## src/rtl/mem_arbiter_pkg.sv

```systemverilog
// Shared types and defaults for the fetch/data memory arbiter.
// Holds the FSM encoding, bus width and the default starvation/timeout limits.
package mem_arbiter_pkg;

    localparam int XLEN           = 32;
    localparam int STARVE_MAX_DEF = 4;
    localparam int TIMEOUT_DEF    = 255;

    typedef enum logic [1:0] {
        IDLE   = 2'd0,
        I_BUSY = 2'd1,
        D_BUSY = 2'd2
    } arb_state_t;

endpackage

```

## src/rtl/mem_arbiter_sel.sv

```systemverilog
// Grant decision between fetch and data ports: data first unless fetch is starved.
// Latency: purely combinational.
// Backpressure: none; the caller only samples the grant while idle.
module mem_arbiter_sel #(
    parameter int STARVE_MAX = 4,
    parameter int SW         = 3
) (
    input  logic          i_req,
    input  logic          d_req,
    input  logic [SW-1:0] starve_cnt,
    output logic          grant_i,
    output logic          grant_d
);

    logic starved;

    assign starved = i_req && (starve_cnt == SW'(STARVE_MAX));
    assign grant_d = d_req && !starved;
    assign grant_i = i_req && !grant_d;

endmodule

```

## src/rtl/mem_arbiter.sv

```systemverilog
// Shares one req/ack memory bus between the instruction-fetch and data ports.
// Latency: grant -> bus_req next cycle -> valid pulse the cycle after bus_ack.
// Backpressure: one transaction at a time; request inputs are ignored while busy.
module mem_arbiter
    import mem_arbiter_pkg::*;
#(
    parameter int STARVE_MAX = STARVE_MAX_DEF,
    parameter int TIMEOUT    = TIMEOUT_DEF
) (
    input  logic            clk,
    input  logic            rst_n,
    input  logic            i_req,
    input  logic [XLEN-1:0] im_addr,
    output logic            im_valid,
    output logic [XLEN-1:0] im_data,
    input  logic            d_req,
    input  logic [XLEN-1:0] mem_addr,
    input  logic            mem_write,
    input  logic [XLEN-1:0] mem_write_data,
    output logic            mem_valid,
    output logic [XLEN-1:0] mem_read_data,
    output logic            bus_req,
    output logic [XLEN-1:0] bus_addr,
    output logic            bus_we,
    output logic [XLEN-1:0] bus_wdata,
    input  logic            bus_ack,
    input  logic [XLEN-1:0] bus_rdata,
    output logic            bus_err
);

    localparam int SW = (STARVE_MAX < 1) ? 1 : $clog2(STARVE_MAX + 1);
    localparam int TW = (TIMEOUT < 2) ? 1 : $clog2(TIMEOUT + 1);
    localparam logic [SW-1:0] STARVE_TOP = SW'(STARVE_MAX);
    localparam logic [TW-1:0] TO_LAST    = TW'(TIMEOUT - 1);

    arb_state_t      state, state_nxt;
    logic [SW-1:0]   starve_cnt;
    logic [TW-1:0]   to_cnt;
    logic [XLEN-1:0] i_tag;
    logic            grant_i, grant_d;
    logic            ack_ok, abort;

    mem_arbiter_sel #(
        .STARVE_MAX (STARVE_MAX),
        .SW         (SW)
    ) u_sel (
        .i_req      (i_req),
        .d_req      (d_req),
        .starve_cnt (starve_cnt),
        .grant_i    (grant_i),
        .grant_d    (grant_d)
    );

    always_ff @(posedge clk or negedge rst_n) begin
        if (!rst_n) begin
            state <= IDLE;
        end else begin
            state <= state_nxt;
        end
    end

    // An ack in the expiry cycle is checked first so it wins over the abort.
    always_comb begin
        state_nxt = state;
        ack_ok    = 1'b0;
        abort     = 1'b0;
        case (state)
            IDLE: begin
                if (grant_d) begin
                    state_nxt = D_BUSY;
                end else if (grant_i) begin
                    state_nxt = I_BUSY;
                end
            end
            I_BUSY, D_BUSY: begin
                if (bus_ack) begin
                    ack_ok    = 1'b1;
                    state_nxt = IDLE;
                end else if (to_cnt == TO_LAST) begin
                    abort     = 1'b1;
                    state_nxt = IDLE;
                end
            end
            default: state_nxt = IDLE;
        endcase
    end

    assign bus_req = (state != IDLE);

    always_ff @(posedge clk or negedge rst_n) begin
        if (!rst_n) begin
            im_valid      <= 1'b0;
            im_data       <= '0;
            mem_valid     <= 1'b0;
            mem_read_data <= '0;
            bus_addr      <= '0;
            bus_we        <= 1'b0;
            bus_wdata     <= '0;
            bus_err       <= 1'b0;
            i_tag         <= '0;
            starve_cnt    <= '0;
            to_cnt        <= '0;
        end else begin
            im_valid  <= 1'b0;
            mem_valid <= 1'b0;
            bus_err   <= abort;
            if (state == IDLE) begin
                if (grant_d) begin
                    bus_addr  <= mem_addr;
                    bus_we    <= mem_write;
                    bus_wdata <= mem_write_data;
                    to_cnt    <= '0;
                    if (!i_req) begin
                        starve_cnt <= '0;
                    end else if (starve_cnt != STARVE_TOP) begin
                        starve_cnt <= starve_cnt + 1'b1;
                    end
                end else if (grant_i) begin
                    bus_addr   <= im_addr;
                    bus_we     <= 1'b0;
                    bus_wdata  <= '0;
                    i_tag      <= im_addr;
                    to_cnt     <= '0;
                    starve_cnt <= '0;
                end
            end else if (ack_ok) begin
                if (state == D_BUSY) begin
                    mem_valid     <= 1'b1;
                    mem_read_data <= bus_we ? '0 : bus_rdata;
                end else if (i_req && (im_addr == i_tag)) begin
                    // A redirected fetch is dropped without a pulse.
                    im_valid <= 1'b1;
                    im_data  <= bus_rdata;
                end
            end else if (!abort) begin
                to_cnt <= to_cnt + 1'b1;
            end
        end
    end

endmodule

```

## config.mk

```make
export PLATFORM = ihp-sg13g2
export DESIGN_NAME = mem_arbiter
export DESIGN_NICKNAME = d
export VERILOG_FILES = /design/src/rtl/mem_arbiter_pkg.sv /design/src/rtl/mem_arbiter_sel.sv /design/src/rtl/mem_arbiter.sv
export SDC_FILE = /design/constraint.sdc
export NUM_CORES = 1
export LEC_CHECK = 0
export BUFFER_PORTS_ARGS = -buffer_cell sg13g2_buf_1
export CAP_MARGIN = 20
export CORE_ASPECT_RATIO = 1.5
export CORE_UTILIZATION = 45
export CTS_BUF_LIST = sg13g2_buf_4 sg13g2_buf_8
export DETAILED_ROUTE_END_ITERATION = 8
export GPL_ROUTABILITY_DRIVEN = 0
export PLACE_DENSITY = 0.72
export SYNTH_ARGS = -nofsm -noshare
export SYNTH_HDL_FRONTEND = slang
export SYNTH_SLANG_ARGS = --single-unit
```

## constraint.sdc

```tcl
create_clock -name clk -period 2 [get_ports clk]
set_input_delay 0.1 -clock clk [delete_from_list [all_inputs] [get_ports clk]]
set_output_delay 0.1 -clock clk [all_outputs]
set_load 0.05 [all_outputs]
```

## ihp-sg13g2_excerpts/config.mk

```make
# Excerpt of ihp-sg13g2/config.mk
# The design's config.mk overrides what is set with ?=.
export DONT_USE_CELLS += \
sg13g2_lgcp_1 \
sg13g2_sighold \
sg13g2_slgcp_1 \
sg13g2_dfrbp_2
export IO_PLACER_V ?= Metal2
export IO_PLACER_H ?= Metal3
export MIN_ROUTING_LAYER    ?= Metal2
export MAX_ROUTING_LAYER    ?= Metal5
```

## ihp-sg13g2_excerpts/tech.lef

```lef
# Excerpt of ihp-sg13g2/lef/sg13g2_tech.lef
LAYER Metal1
  TYPE ROUTING ;
  DIRECTION HORIZONTAL ;
  PITCH 0.42 ;
  WIDTH 0.16 ;
END Metal1
LAYER Metal2
  TYPE ROUTING ;
  DIRECTION VERTICAL ;
  PITCH 0.48 ;
  WIDTH 0.20 ;
END Metal2
LAYER Metal3
  TYPE ROUTING ;
  DIRECTION HORIZONTAL ;
  PITCH 0.42 ;
  WIDTH 0.20 ;
END Metal3
LAYER Metal4
  TYPE ROUTING ;
  DIRECTION VERTICAL ;
  PITCH 0.48 ;
  WIDTH 0.20 ;
END Metal4
LAYER Metal5
  TYPE ROUTING ;
  DIRECTION HORIZONTAL ;
  PITCH 0.42 ;
  WIDTH 0.20 ;
END Metal5
# Excerpt of ihp-sg13g2/lef/sg13g2_stdcell.lef
SITE CoreSite
  CLASS CORE ;
  SIZE 0.48 BY 3.78 ;
END CoreSite
```

## ihp-sg13g2_excerpts/setRC.tcl

```tcl
# Excerpt of ihp-sg13g2/setRC.tcl
# kohm/um and pF/um, for estimates until the routed wires are extracted.
set_layer_rc -layer Metal2 -resistance 2.53519E-03 -capacitance 1.69121E-04
set_layer_rc -layer Metal3 -resistance 1.54329E-03 -capacitance 1.82832E-04
set_layer_rc -layer Metal4 -resistance 6.31424E-04 -capacitance 1.66454E-04
set_layer_rc -layer Metal5 -resistance 6.84051E-04 -capacitance 8.57431E-05
set_wire_rc -signal -resistance 2.07259E-03 -capacitance 1.73072E-04
set_wire_rc -clock -resistance 2.48603E-03 -capacitance 1.44812E-04
```

## ihp-sg13g2_excerpts/cells.lib

```liberty
/* Parts of the Liberty data used for synthesis and timing (excerpt, values as in the source).
   Cells: for some kinds of gate, the type with the most total area after synthesis of the first
   run. It also covers part of the worst setup path after layout of the first run. Some of that
   path's arcs have their delay table, with only the index points near the path's slews and loads.
   Where several tables fit an arc's edges, the slowest sets its delay; tables that set no delay on
   this path are left out. Everything else is left out. */
/* ihp-sg13g2/lib/sg13g2_stdcell_typ_1p20V_25C.lib */
library (sg13g2_stdcell_typ_1p20V_25C) {
  delay_model : table_lookup;
  capacitive_load_unit (1,pf);
  leakage_power_unit : "1pW";
  time_unit : "1ns";
  voltage_unit : "1V";
  input_threshold_pct_fall : 50;
  input_threshold_pct_rise : 50;
  nom_temperature : 25;
  nom_voltage : 1.2;
  output_threshold_pct_fall : 50;
  output_threshold_pct_rise : 50;
  slew_lower_threshold_pct_fall : 20;
  slew_lower_threshold_pct_rise : 20;
  slew_upper_threshold_pct_fall : 80;
  slew_upper_threshold_pct_rise : 80;
  operating_conditions (sg13g2_stdcell_typ_1p20V_25C) {
    process : 1;
    temperature : 25;
    voltage : 1.2;
  }
  lu_table_template (TIMING_DELAY_7x7ds1) {
    variable_1 : input_net_transition;
    variable_2 : total_output_net_capacitance;
  }
  cell (sg13g2_buf_2) {
    area : 9.072;
    pin (X) {
      direction : "output";
      function : "A";
      timing () {
        related_pin : "A";
        timing_sense : positive_unate;
        timing_type : combinational;
        cell_rise (TIMING_DELAY_7x7ds1) {
          index_1 ("0.0186, 0.0966, 0.174, 0.3294");
          index_2 ("0.001, 0.0468, 0.078");
          values ( \
            "0.0560683, 0.126202, 0.169967", \
            "0.0935084, 0.164723, 0.20844", \
            "0.117733, 0.190429, 0.234213", \
            "0.152792, 0.229717, 0.272788" \
          );
        }
      }
    }
    pin (A) {
      direction : "input";
      capacitance : 0.00261926;
    }
  }
  cell (sg13g2_dfrbpq_1) {
    area : 48.9888;
    cell_leakage_power : 510.516;
    pin (Q) {
      direction : "output";
      function : "IQ";
      timing () {
        related_pin : "CLK";
        timing_sense : non_unate;
        timing_type : rising_edge;
        cell_fall (TIMING_DELAY_7x7ds1) {
          index_1 ("0.0186, 0.0966");
          index_2 ("0.001, 0.0234");
          values ( \
            "0.154285, 0.209118", \
            "0.191894, 0.246853" \
          );
        }
      }
    }
    pin (CLK) {
      direction : "input";
      capacitance : 0.00276968;
    }
    pin (D) {
      direction : "input";
      capacitance : 0.00141962;
    }
    pin (RESET_B) {
      direction : "input";
      capacitance : 0.00508666;
    }
    ff (IQ,IQN) {
      clear : "RESET_B'";
      clocked_on : "CLK";
      next_state : "D";
    }
  }
  cell (sg13g2_mux2_1) {
    area : 18.144;
    cell_leakage_power : 246.339;
    pin (X) {
      direction : "output";
      function : "(!S*A0)+(S*A1)";
      timing () {
        related_pin : "S";
        timing_sense : negative_unate;
        timing_type : combinational;
        when : "(A0 * !A1)";
        cell_fall (TIMING_DELAY_7x7ds1) {
          index_1 ("0.174, 0.3294, 0.6408");
          index_2 ("0.001, 0.0234, 0.039");
          values ( \
            "0.193266, 0.259153, 0.295551", \
            "0.223782, 0.289763, 0.326061", \
            "0.268417, 0.334422, 0.370815" \
          );
        }
      }
    }
    pin (A0) {
      direction : "input";
      capacitance : 0.00278055;
    }
    pin (A1) {
      direction : "input";
      capacitance : 0.00288461;
    }
    pin (S) {
      direction : "input";
      capacitance : 0.00505031;
    }
  }
  cell (sg13g2_nand2_1) {
    area : 7.2576;
    cell_leakage_power : 81.2456;
    pin (Y) {
      direction : "output";
      function : "!(A*B)";
    }
    pin (A) {
      direction : "input";
      capacitance : 0.00288593;
    }
    pin (B) {
      direction : "input";
      capacitance : 0.00297812;
    }
  }
  cell (sg13g2_nand4_1) {
    area : 10.8864;
    pin (Y) {
      direction : "output";
      function : "!(A*B*C*D)";
      timing () {
        related_pin : "D";
        timing_sense : negative_unate;
        timing_type : combinational;
        cell_fall (TIMING_DELAY_7x7ds1) {
          index_1 ("0.0966, 0.174, 0.3294");
          index_2 ("0.001, 0.0234, 0.039");
          values ( \
            "0.108794, 0.289985, 0.412895", \
            "0.1265, 0.313436, 0.436884", \
            "0.15249, 0.354015, 0.480567" \
          );
        }
      }
    }
    pin (A) {
      direction : "input";
      capacitance : 0.00287103;
    }
    pin (B) {
      direction : "input";
      capacitance : 0.00301034;
    }
    pin (C) {
      direction : "input";
      capacitance : 0.00302907;
    }
    pin (D) {
      direction : "input";
      capacitance : 0.00299934;
    }
  }
  cell (sg13g2_nor4_2) {
    area : 21.7728;
    pin (Y) {
      direction : "output";
      function : "!(A+B+C+D)";
      timing () {
        related_pin : "B";
        timing_sense : negative_unate;
        timing_type : combinational;
        cell_rise (TIMING_DELAY_7x7ds1) {
          index_1 ("0.0186, 0.0966, 0.174, 0.3294, 0.6408");
          index_2 ("0.001, 0.0468, 0.078");
          values ( \
            "0.106402, 0.381209, 0.565723", \
            "0.131772, 0.407908, 0.592791", \
            "0.148284, 0.429142, 0.614416", \
            "0.171035, 0.469407, 0.655678", \
            "0.198486, 0.541047, 0.735455" \
          );
        }
      }
    }
    pin (A) {
      direction : "input";
      capacitance : 0.00575888;
    }
    pin (B) {
      direction : "input";
      capacitance : 0.00571716;
    }
    pin (C) {
      direction : "input";
      capacitance : 0.00567206;
    }
    pin (D) {
      direction : "input";
      capacitance : 0.00553397;
    }
  }
  cell (sg13g2_o21ai_1) {
    area : 9.072;
    cell_leakage_power : 126.64;
    pin (Y) {
      direction : "output";
      function : "!((A1+A2)*B1)";
    }
    pin (A1) {
      direction : "input";
      capacitance : 0.00337155;
    }
    pin (A2) {
      direction : "input";
      capacitance : 0.0033406;
    }
    pin (B1) {
      direction : "input";
      capacitance : 0.00320963;
    }
  }
  cell (sg13g2_xor2_1) {
    area : 14.5152;
    cell_leakage_power : 184.817;
    pin (X) {
      direction : "output";
      function : "(A^B)";
      timing () {
        related_pin : "B";
        timing_sense : positive_unate;
        timing_type : combinational;
        when : "!A";
        cell_fall (TIMING_DELAY_7x7ds1) {
          index_1 ("0.0186, 0.0966");
          index_2 ("0.001, 0.0234");
          values ( \
            "0.0809645, 0.141876", \
            "0.112178, 0.174534" \
          );
        }
      }
    }
    pin (A) {
      direction : "input";
      capacitance : 0.00574527;
    }
    pin (B) {
      direction : "input";
      capacitance : 0.00513561;
    }
  }
}
```

# [Use of the excerpt's cells after synthesis of the first run]
[synth_cell_usage] cell_type="dfrbpq_1" count=177 total_area_um2=8671.0
[synth_cell_usage] cell_type="mux2_1" count=62 total_area_um2=1124.9
[synth_cell_usage] cell_type="o21ai_1" count=77 total_area_um2=698.5
[synth_cell_usage] cell_type="nand2_1" count=75 total_area_um2=544.3
[synth_cell_usage] cell_type="xor2_1" count=31 total_area_um2=450.0
[synth_cell_usage] cell_type="nand4_1" count=8 total_area_um2=87.1
[synth_cell_usage] cell_type="nor4_2" count=2 total_area_um2=43.5
[synth_cell_usage] cell_type="buf_2" count=4 total_area_um2=36.3
[synth_cell_usage] cell_type="types not in the excerpt (22)" count=289 total_area_um2=2560.6
[synth_cell_usage] cell_type="total" count=725 total_area_um2=14216.3

# [Worst setup path after layout of the first run, arc by arc]
# Loads are pin plus wire capacitance. Wire resistance can move a delay away from a plain table lookup.
[layout_launch] path_kind="register to register" launch_clk_at_ns=0.2977
[layout_arcs] cell_type="dfrbpq_1" arc="CLK->Q" edges="rise->fall" wire_delay_in_ns=0.0000 input_slew_ns=0.0251 fanout=2 output_load_pF=0.0093 arc_delay_ns=0.1777 out_arrival_ns=0.4754
[layout_arcs] cell_type="xor2_1" arc="B->X" edges="fall->fall" wire_delay_in_ns=0.0000 input_slew_ns=0.0372 fanout=1 output_load_pF=0.0117 arc_delay_ns=0.1177 out_arrival_ns=0.5931
[layout_arcs] cell_type="nor4_2" arc="B->Y" edges="fall->rise" wire_delay_in_ns=0.0002 input_slew_ns=0.0877 fanout=1 output_load_pF=0.0051 arc_delay_ns=0.1534 out_arrival_ns=0.7466
[layout_arcs] cell_type="nand4_1" arc="D->Y" edges="rise->fall" wire_delay_in_ns=0.0000 input_slew_ns=0.1084 fanout=2 output_load_pF=0.0138 arc_delay_ns=0.2156 out_arrival_ns=0.9623
[layout_arcs] cell_type="nor4_2" arc="B->Y" edges="fall->rise" wire_delay_in_ns=0.0002 input_slew_ns=0.1836 fanout=1 output_load_pF=0.0039 arc_delay_ns=0.1676 out_arrival_ns=1.1301
[layout_arcs] cell_type="buf_2" arc="A->X" edges="rise->rise" wire_delay_in_ns=0.0000 input_slew_ns=0.1056 fanout=8 output_load_pF=0.0486 arc_delay_ns=0.1690 out_arrival_ns=1.2992
[layout_arcs] cell_type="buf_1" arc="A->X" edges="rise->rise" wire_delay_in_ns=0.0025 input_slew_ns=0.1057 fanout=8 output_load_pF=0.0522 arc_delay_ns=0.2315 out_arrival_ns=1.5331
[layout_arcs] cell_type="mux2_1" arc="S->X" edges="rise->fall" wire_delay_in_ns=0.0013 input_slew_ns=0.2171 fanout=1 output_load_pF=0.0075 arc_delay_ns=0.2209 out_arrival_ns=1.7552
[layout_capture] arrival_time_ns=1.7553 t_required_ns=2.1781 setup_slack_ns=0.4227

==> summary.md, run 1 <==
| Metric | Value |
|---|---|
| Rows | 57 |
| Share of cells above drive strength 1 | 5.630% |
| Sequential Area | 8671 um^2 |
| Post-CTS resize count | 0 |
| Failing checks | fanout limit |
| RR Startpoint | i_tag[17] |
| Worst-margin pin slew | 0.3608 ns |
| Synthesized area | 14,220 um^2 |
| Cells after DPL | 1,039 |
| Max-fanout violation count | 1 |
| CTS tree | built |
| Distinct cells, synth | 30 |
| Lkg Pwr | 899.9 nW |
| Compound-Gate Fraction of Synth Area | 10.28% |
| Num tapcells | 0 |
| Avg Cell Area, Syn | 19.61 um^2 |
| Tcrit/Tclk final | 78.86% |
| Final nets | 1,311 |
| Gr usage total | 10.18% |
| CTS clk-pin slew, worst paths | 0.03 ns |
| Vias | 6,959 |
| Chip Height | 252.7 um |
| CP Class | flip-flop to flip-flop |
| Post-route minimum period | 1.577 ns |
| Ys flop type | dfrbpq_1 |
| Initial antenna violation count | 0 |
| PD cells | 738.5 nW/um^2 |
| Hold WS | 0.007616 ns |
| Final Util | 61.45% |
| Vias in the first global route | 6,999 |
| Avg WL per Cell | 29.34 um |
| Post-CTS setup buffer count | 0 |
| Area leader, netlist | dfrbpq_1 |
| H-Tree Depth | 5 |
| Main combinational cell family by area after synthesis | simple AND/OR/NAND/NOR gates |
| Simple-gate portion of the synthesized area | 12.53% |
| I/O Buffers | 266 |
| CORE AREA | 31,130 um^2 |
| Dpl hpwl | 25,610 um |
| Initial core utilization | 45.67% |
| Total wire length | 34,920 um |
| Synth area leaders | dfrbpq_1 (61%), mux2_1 (7.9%), o21ai_1 (4.9%) |
| CTS Root Cell | buf_8 |
| Die width | 180.1 um |
| Dpl ws | 0.4093 ns |
| 1st-iter DRT viols | 460 |
| Run status | complete, but fails checks |
| Worst hold path type | input pin to flip-flop |
| Antenna Nets Post-Route | 0 |
| RSZ-0062 raised after global routing | false |
| Yosys top cell area share | 60.99% |
| Req. time, crit path | 2.18 ns |
| Xor-xnor portion of the synthesized cell area | 3.267% |
| Layout area overhead | 34.55% |
| Crit path launch type | flip-flop |
| Finish-stage setup viols | 0 |
| Fmax | 634.0 MHz |
| Yosys reg bits | 177 |
| Skew-Pair Late Insertion Delay | 0.30 ns |
| Gr ovfl total | 0 |
| Dpl cell area | 16,470 um^2 |
| Multiplexer share of the synthesized area | 8.334% |
| VDD IR max | 9.107 mV |
| Gate Count Post-Synth | 725 |
| CP Capture Type | flip-flop |
| Critical Path AT | 1.76 ns |
| Residual DRC | 0 |
| Cts hold-fix bufs | 84 |
| YS warnings | 1 |
| Skew final | 0.007878 ns |
| First-pass GRT wire length | 53,140 um |
| Final instance count without filler cells | 1,190 |
| Setup TNS Final | 0 ns |
| DRT Pass-1 Iters | 5 |
| Hold_sp | bus_rdata[28] |
| Largest net degree at the start of global routing | 17 |
| Net Count, Synth | 859 |
| # Max-Cap Violations | 0 |
| Worst Setup SP | i_tag[17] |
| Slew headroom | 85.61% |
| Hold Vio Cnt, Final | 0 |
| Post-synthesis sequential area ratio | 60.99% |
| Clock Path Buffers | 3 |
| Slew Viols, Final | 0 |
| Number of CTS-inserted buffers | 49 |
| Crit Path Max Fanout | 8 |
| # fillers | 1,499 |
| Die Footprint | 45,520 um^2 |
| Layout Cell Area excl Fill | 19,130 um^2 |
| Clk sinks | 177 |
| N_diodes | 0 |
| Total power | 14.13 mW |
| DR vias/cell | 5.848 |
| I/O pin cnt | 267 |
| Setup ws final | 0.4227 ns |
| Multi-input combinational cell area | 4893 um^2 |
==> cell usage after synthesis, drive strengths merged, types with 2 or more instances <==
master	instances
nand3	14
and3	2
nor4	10
nor2	13
inv	43
nand2b	35
o21ai	77
a21oi	38
a21o	3
mux2	65
dfrbpq	177
and2	35
nor2b	2
xor2	31
nand2	76
nor3	6
a22oi	35
nand4	8
buf	50
==> power by group <==
group	total, mW	switching, mW	internal [mW]
clock network	2.87	1.05	1.82
logic	4.21	2.91	1.30
registers	7.05	0.487	6.56
==> cells in the final DEF, fill, tap and decap left out <==
master / n
buf_1: 353
dfrbpq_1: 177
dlygate4sd3_1: 87
o21ai_1: 77
nand2_1: 75
mux2_1: 62
inv_1: 58
buf_8: 49
a21oi_1: 38
and2_1: 35
nand2b_1: 35
a22oi_1: 35
xor2_1: 31
nand3_1: 14
nor2_1: 12
buf_2: 9
nand4_1: 8
nor4_1: 8
nor3_1: 6
a21o_1: 3
mux2_2: 3
nor4_2: 2
nor2b_1: 2
and3_1: 2
buf_4: 2
or4_1: 1
nor2_2: 1
xnor2_1: 1
nand2_2: 1
and4_1: 1
or2_1: 1
nand3b_1: 1
==> per-layer routing <==
layer   GRT usage (%)  routed length (um)
Metal5              0                   0
Metal4         0.3513                1450
Metal3          14.84               14790
Metal2          26.96               18670
==> layout make-up <==
class,instances,share of cell area (%)
flip-flops and latches,177,45.33
repair buffers,451,21.40
clock buffers,49,6.042
multi-input cells,455,25.58
inverters,43,1.224
clock inverters,15,0.4268
==> worst max-delay path: stages, from the launching register on <==
cell      delay (ns)
dfrbpq_1        0.18
xor2_1          0.12
nor4_2          0.15
nand4_1         0.22
nor4_2          0.17
buf_2           0.17
buf_1           0.23
mux2_1          0.22
==> cell families (layout without fill, tap and decap cells) <==
family	after synthesis	after routing
compound gates	153	153
buf+inv	93	558
mux	65	65
simple gates	205	205
flops	177	177
xor+xnor	32	32
==> flip-flops by register name, summed over array words and instances (netlist names) <==
signal / flops
im_data: 32
to_cnt: 8
bus_addr: 32
mem_valid: 1
bus_we: 1
bus_wdata: 32
mem_read_data: 32
starve_cnt: 3
state: 2
im_valid: 1
i_tag: 32
bus_err: 1
==> path summary, 6_finish.rpt <==
path                                     end  slack (ns)  depth (start not counted)
setup / recovery                  im_data[3]        0.42                          7
hold / removal             mem_read_data[28]       0.008                          3
min in group asynchronous       bus_wdata[6]        0.24                          2
setup reg to reg                  im_data[3]        0.42                          7
max in group asynchronous  mem_read_data[20]        1.28                          4
hold reg to reg                 bus_addr[14]        0.28                          2
No activity file was read; power rests on OpenSTA's default activity.
==> run 2: changes to the inputs <==
==> constraint.sdc (replaced) <==
create_clock -name clk -period 1.5 [get_ports clk]
set_input_delay 0.075 -clock clk [delete_from_list [all_inputs] [get_ports clk]]
set_output_delay 0.075 -clock clk [all_outputs]
set_load 0.05 [all_outputs]
==> run 2 against run 1 <==
The flow still finishes with violations (fanout limit). Cell count increased by 4.2%. Clock skew hardly changed. Largest power group unchanged. Global-route usage up 0.39 points. First-iteration DRC count decreased by 3.9%. Clock power grew 33%.
==> summary.md, run 2 (synthesized netlist as in run 1, its figures left out) <==
| Metric | Value |
|---|---|
| Chip Height | 252.7 um |
| Layout area overhead | 39.17% |
| Final Util | 63.56% |
| Lkg Pwr | 876.5 nW |
| VDD IR max | 13.52 mV |
| Die Footprint | 45,520 um^2 |
| Crit-path max cell delay | 0.20 ns |
| Num tapcells | 0 |
| Failing checks | fanout limit |
| Total power | 18.95 mW |
| Gr usage total | 10.57% |
| Gr ovfl total | 0 |
| Worst-margin pin slew | 0.3296 ns |
| CORE AREA | 31,130 um^2 |
| Clock Path Buffers | 3 |
| Skew-Pair Late Insertion Delay | 0.30 ns |
| CP Class | flip-flop to flip-flop |
| DR vias/cell | 5.822 |
| Skew final | 0.007727 ns |
| Max-fanout violation count | 1 |
| Die width | 180.1 um |
| Worst hold path type | input pin to flip-flop |
| Gr busiest metal | Metal2 |
| Tcrit/Tclk final | 94.65% |
| N_diodes | 0 |
| Crit-path cells | xor2_1 > nor4_2 > buf_2 > nand3_1 > nor4_2 > buf_8 > buf_2 > mux2_1 |
| Vias | 7,219 |
| CTS tree | built |
| Residual DRC | 0 |
| I/O Buffers | 266 |
| DRT Pass-1 Iters | 5 |
| Slew headroom | 86.86% |
| Final nets | 1,361 |
| Slew Viols, Final | 0 |
| Req. time, crit path | 1.68 ns |
| Total wire length | 36,380 um |
| Metal2 GRT Util | 28.16% |
| Crit Path Max Fanout | 7 |
| Avg WL per Cell | 29.34 um |
| Largest net degree at the start of global routing | 17 |
| First-pass GRT wire length | 55,200 um |
| Hold Vio Cnt, Final | 0 |
| CP Capture Type | flip-flop |
| Run status | complete, but fails checks |
| Fmax | 704.4 MHz |
| Layout Cell Area excl Fill | 19,790 um^2 |
| Post-route minimum period | 1.420 ns |
| RSZ-0062 raised after global routing | true |
| Setup TNS Final | 0 ns |
| Finish-stage setup viols | 0 |
| Metal4 GRT Util | 0.5953% |
| Crit path launch type | flip-flop |
| 1st-iter DRT viols | 442 |
| Vias in the first global route | 7,321 |
| Initial antenna violation count | 0 |
| H-Tree Depth | 5 |
| Rows | 57 |
| # Max-Cap Violations | 0 |
| CTS Root Cell | buf_8 |
| Clk sinks | 177 |
| I/O pin cnt | 267 |
| Dpl hpwl | 25,610 um |
| Most frequent cells in the layout | buf_1 (371), dfrbpq_1 (177), dlygate4sd3_1 (106), o21ai_1 (77), nand2_1 (75) |
| Critical Path AT | 1.60 ns |
| Initial core utilization | 45.67% |
| Share of cells above drive strength 1 | 6.532% |
| Metal3 Track Usage GR | 15.09% |
| Commonest non-fill, non-tap cell in the layout | buf_1 |
| Number of CTS-inserted buffers | 49 |
| CTS clk-pin slew, worst paths | 0.03 ns |
| Dpl cell area | 16,750 um^2 |
| Slowest CP cell | nor4_2 |
| PD cells | 957.7 nW/um^2 |
| Antenna Nets Post-Route | 0 |
run 2: changes by cell type in the layout (fill, tap and decap cells not counted):
cell           previous run  this run
dlygate4sd3_1            87       106
buf_1                   353       371
buf_2                     9        16
buf_8                    49        55
nor4_1                    8         7
nor4_2                    2         3
run 2: path summary, 6_finish.rpt:
kind | start | to | slack (ns) | cells past startpoint
max | i_tag[31] | im_data[12] | 0.08 | 8
min | mem_addr[1] | bus_addr[1] | 0.01 | 3
max reg2reg | i_tag[31] | im_data[12] | 0.08 | 8
min reg2reg | bus_addr[3] | bus_addr[3] | 0.28 | 2
max in group asynchronous | rst_n | im_data[10] | 0.76 | 5
min in group asynchronous | rst_n | bus_wdata[6] | 0.03 | 1
run 2: power by group:
| part | total (mW) | internal [mW] | switching, mW |
|---|---|---|---|
| Clock | 3.83 | 2.42 | 1.41 |
| Sequential | 9.41 | 8.75 | 0.662 |
| Combinational | 5.70 | 1.79 | 3.91 |
run 2: layer usage:
layer,vias up,wire length (um)
Metal1,3632,-
Metal2,3328,19300
Metal3,259,15090
Metal4,0,1985
Metal5,-,0
run 2: timing repair:
action                                  in CTS  in global routing
setup buffers                                0                  3
endpoints found under the setup margin       0                 31
hold endpoints to repair                   135                  2
hold buffers                               104                  2
resized for setup                            0                  9
run 2: area by class of cell:
type / count / area, um^2
Fill cell: 1444 / 11340
Multi-Input combinational cell: 455 / 4904
Clock buffer: 49 / 1156
Sequential cell: 177 / 8671
Inverter: 43 / 234.1
Timing Repair Buffer: 501 / 4739
Clock inverter: 15 / 81.65
run 2: per-stage QoR:
stage,instances,hold WS (ns),setup slack (ns)
floorplan,725,0.1720,0.1185
finish,1240,0.01192,0.08027
detailed placement,1067,0.2492,0.02564
CTS,1235,0.0005805,0.01979
global route,1240,0.002316,-0.009590
global placement,1065,0.2480,0.02035
run 2: worst max-delay path: cells and delay by family, from the launching register on:
| family | cells | cell delay, ns |
|---|---|---|
| flops | 1 | 0.18 |
| xor+xnor | 1 | 0.11 |
| simple gates | 3 | 0.46 |
| buf+inv | 3 | 0.37 |
| mux | 1 | 0.17 |
==> run 3: changes to the inputs <==
--- a/config.mk
+++ b/config.mk
@@ -12,7 +12,8 @@
 export CTS_BUF_LIST = sg13g2_buf_4 sg13g2_buf_8
 export DETAILED_ROUTE_END_ITERATION = 8
 export GPL_ROUTABILITY_DRIVEN = 0
-export PLACE_DENSITY = 0.72
+export PLACE_DENSITY = 0.73
 export SYNTH_ARGS = -nofsm -noshare
 export SYNTH_HDL_FRONTEND = slang
+export SYNTH_HIERARCHICAL = 1
 export SYNTH_SLANG_ARGS = --single-unit
==> run 3 against run 2 <==
The flow still finishes with violations (fanout limit). Global-route usage down 0.29 points. Fmax down 1.9%. Highest routed layer unchanged. Critical path type unchanged. Area after synthesis down 1.0%. Worst hold slack better by 0.0053 ns. Utilization up 1.9 points. Largest power group unchanged. Synthesized cell count down 3.6%. Non-clock buffer count up 2. Via count down 1.7%. Cell area up 0.77%. Clock power up 1%. Sequential share of layout area down 0.31 points.
==> summary.md, run 3 <==
| Metric | Value |
|---|---|
| Worst hold path type | input pin to flip-flop |
| Dpl hpwl | 24,450 um |
| Gr ovfl total | 0 |
| Setup TNS Final | 0 ns |
| YS warnings | 4 |
| Initial antenna violation count | 0 |
| Fmax | 690.8 MHz |
| H-Tree Depth | 5 |
| 1st-iter DRT viols | 423 |
| Post-synthesis sequential area ratio | 61.64% |
| Hold Vio Cnt, Final | 0 |
| Residual DRC | 0 |
| CP Class | flip-flop to flip-flop |
| RSZ-0062 raised after global routing | true |
| Hold WS | 0.01718 ns |
| Clock power frac | 22.8% |
| Crit path launch type | flip-flop |
| Yosys top cell area share | 61.64% |
| CTS clk-pin slew, worst paths | 0.03 ns |
| Slew Viols, Final | 0 |
| DRT Pass-1 Iters | 4 |
| Antenna Nets Post-Route | 0 |
| Largest net degree at the start of global routing | 17 |
| Layout area overhead | 41.72% |
| Clk sinks | 177 |
| Share of cells above drive strength 1 | 8.436% |
| Metal4 Routed Length | 1486 um |
| DR WL Metal3 | 14,820 um |
| Area leader, netlist | dfrbpq_1 |
| Die Footprint | 45,120 um^2 |
| Final Util | 65.41% |
| Worst-margin pin slew | 0.4094 ns |
| DR vias/cell | 5.812 |
| Failing checks | fanout limit |
| Final nets | 1,342 |
| Lkg Pwr | 839.3 nW |
| CP Capture Type | flip-flop |
| Die width | 179.4 um |
| I/O pin cnt | 267 |
| Skew-Pair Late Insertion Delay | 0.30 ns |
| Gr usage total | 10.28% |
| Metal2 WL | 19,700 um |
| Most frequent cells after synthesis | dfrbpq_1 (177), nand2_1 (76), o21ai_1 (68) |
| Number of CTS-inserted buffers | 49 |
| Post-route minimum period | 1.448 ns |
| Total power | 16.97 mW |
| Num tapcells | 0 |
| Gate Count Post-Synth | 699 |
| Sw frac | 28.87% |
| # Max-Cap Violations | 0 |
| CTS Root Cell | buf_8 |
| Slew headroom | 83.67% |
| Tcrit/Tclk final | 96.51% |
| Req. time, crit path | 1.68 ns |
| CTS tree | built |
| PD cells | 851.0 nW/um^2 |
| First-pass GRT wire length | 52,800 um |
| Pint | 12.07 mW |
| N_diodes | 0 |
| Net Count, Synth | 833 |
| Combinational share of power | 25.3% |
| Finish-stage setup viols | 0 |
| Run status | complete, but fails checks |
| Ys flop type | dfrbpq_1 |
| Crit Path Max Fanout | 8 |
| Synth area leaders | dfrbpq_1 (62%), mux2_1 (7.9%), o21ai_1 (4.4%) |
| VDD IR max | 13.47 mV |
| Initial core utilization | 46.15% |
| Yosys reg bits | 177 |
| Critical Path AT | 1.63 ns |
| Count leader, synth | dfrbpq_1 |
| Avg WL per Cell | 29.49 um |
| Switching pwr | 4.898 mW |
| Commonest non-fill, non-tap cell in the layout | buf_1 |
| Vias | 7,096 |
| Chip Height | 251.6 um |
| Distinct cells, synth | 27 |
| Dpl ws | 0.008816 ns |
| Seq pwr share | 51.9% |
| # fillers | 1,349 |
| Skew final | 0.007959 ns |
| Clock Path Buffers | 3 |
| CORE AREA | 30,480 um^2 |
| Vias in the first global route | 7,238 |
| Synthesized area | 14,070 um^2 |
| I/O Buffers | 266 |
| Avg Cell Area, Syn | 20.13 um^2 |
| Max-fanout violation count | 1 |
| Setup ws final | 0.05232 ns |
| Total wire length | 36,010 um |
| Rows | 56 |
| Most frequent cells in the layout | buf_1 (345), dfrbpq_1 (174), dlygate4sd3_1 (118), nand2_1 (76), o21ai_1 (68) |
-- run 3: cell count changes after synthesis, moves of 3 or more --
cell and delta:
xor2_1 -7, and2_1 -33, nand3_1 -12, nor2b_1 +33
nand4_1 -3, xnor2_1 +13, nor4_2 +5, buf_2 -4
o21ai_1 -9
-- run 3: routing by layer --
layer | share of wire [%] | up-vias | GRT usage [%]
Metal1 | - | 3542 | -
Metal2 | 55 | 3340 | 27.11
Metal3 | 41 | 214 | 14.69
Metal4 | 4.1 | 0 | 0.5900
Metal5 | 0 | - | 0
-- run 3: kinds of logic (layout without fill, tap and decap cells) --
group	Yosys count	in the layout	synth area share, %
simple gates	189	189	11.93
flops	177	177	61.64
compound gates	143	143	9.768
buf+inv	88	610	4.450
mux	64	64	8.293
xor+xnor	38	38	3.921
-- run 3: critical path: stages (launching register included) --
cell and delay, ns:
dfrbpq_2 0.19, xor2_1 0.11, nor4_2 0.23, nand4_1 0.17, nor4_2 0.21, buf_8 0.15
buf_16 0.09, mux2_2 0.17
-- run 3: path summary, 6_finish.rpt --
kind	from	end	slack, ns	cells past startpoint
worst max register to register	i_tag[2]	im_data[31]	0.05	7
worst max-delay path	i_tag[2]	im_data[31]	0.05	7
max in group asynchronous	rst_n	mem_read_data[25]	0.85	4
worst min register to register	bus_addr[3]	bus_addr[3]	0.28	2
worst min-delay path	im_addr[23]	i_tag[23]	0.02	2
min in group asynchronous	rst_n	bus_wdata[10]	0.13	1
-- run 3: per-stage QoR --
| step | instance area (um^2) | instances |
|---|---|---|
| floorplan | 14070 | 699 |
| global placement | 16610 | 1034 |
| detailed placement | 16610 | 1034 |
| CTS | 19710 | 1212 |
| global route | 19940 | 1221 |
| finish | 19940 | 1221 |
-- run 3: repair_timing --
action	4_1_cts	5_1_grt
hold buffers	114	4
setup buffers	0	7
hold endpoints to repair	146	4
endpoints found under the setup margin	0	35
resized for setup	0	15
-- run 3: final cells by class --
cell class / instances / area [um^2] / share of cell area (%)
clock buffer: 49 / 1156 / 5.797
clock inverter: 15 / 81.65 / 0.4095
inverter: 43 / 234.1 / 1.174
multi-input combinational: 434 / 4772 / 23.93
sequential: 177 / 8676 / 43.52
timing repair buffer: 503 / 5019 / 25.17
-- run 3: power groups by stage --
stage	Combinational (mW)	Clock, mW	Sequential [mW]
after detailed placement	4.05	0	8.80
final	4.30	3.87	8.80
after global routing	4.60	4.11	8.90
after global placement	3.98	0	8.79
after floorplan	1.32	0	10.3
after CTS	4.24	3.89	8.77
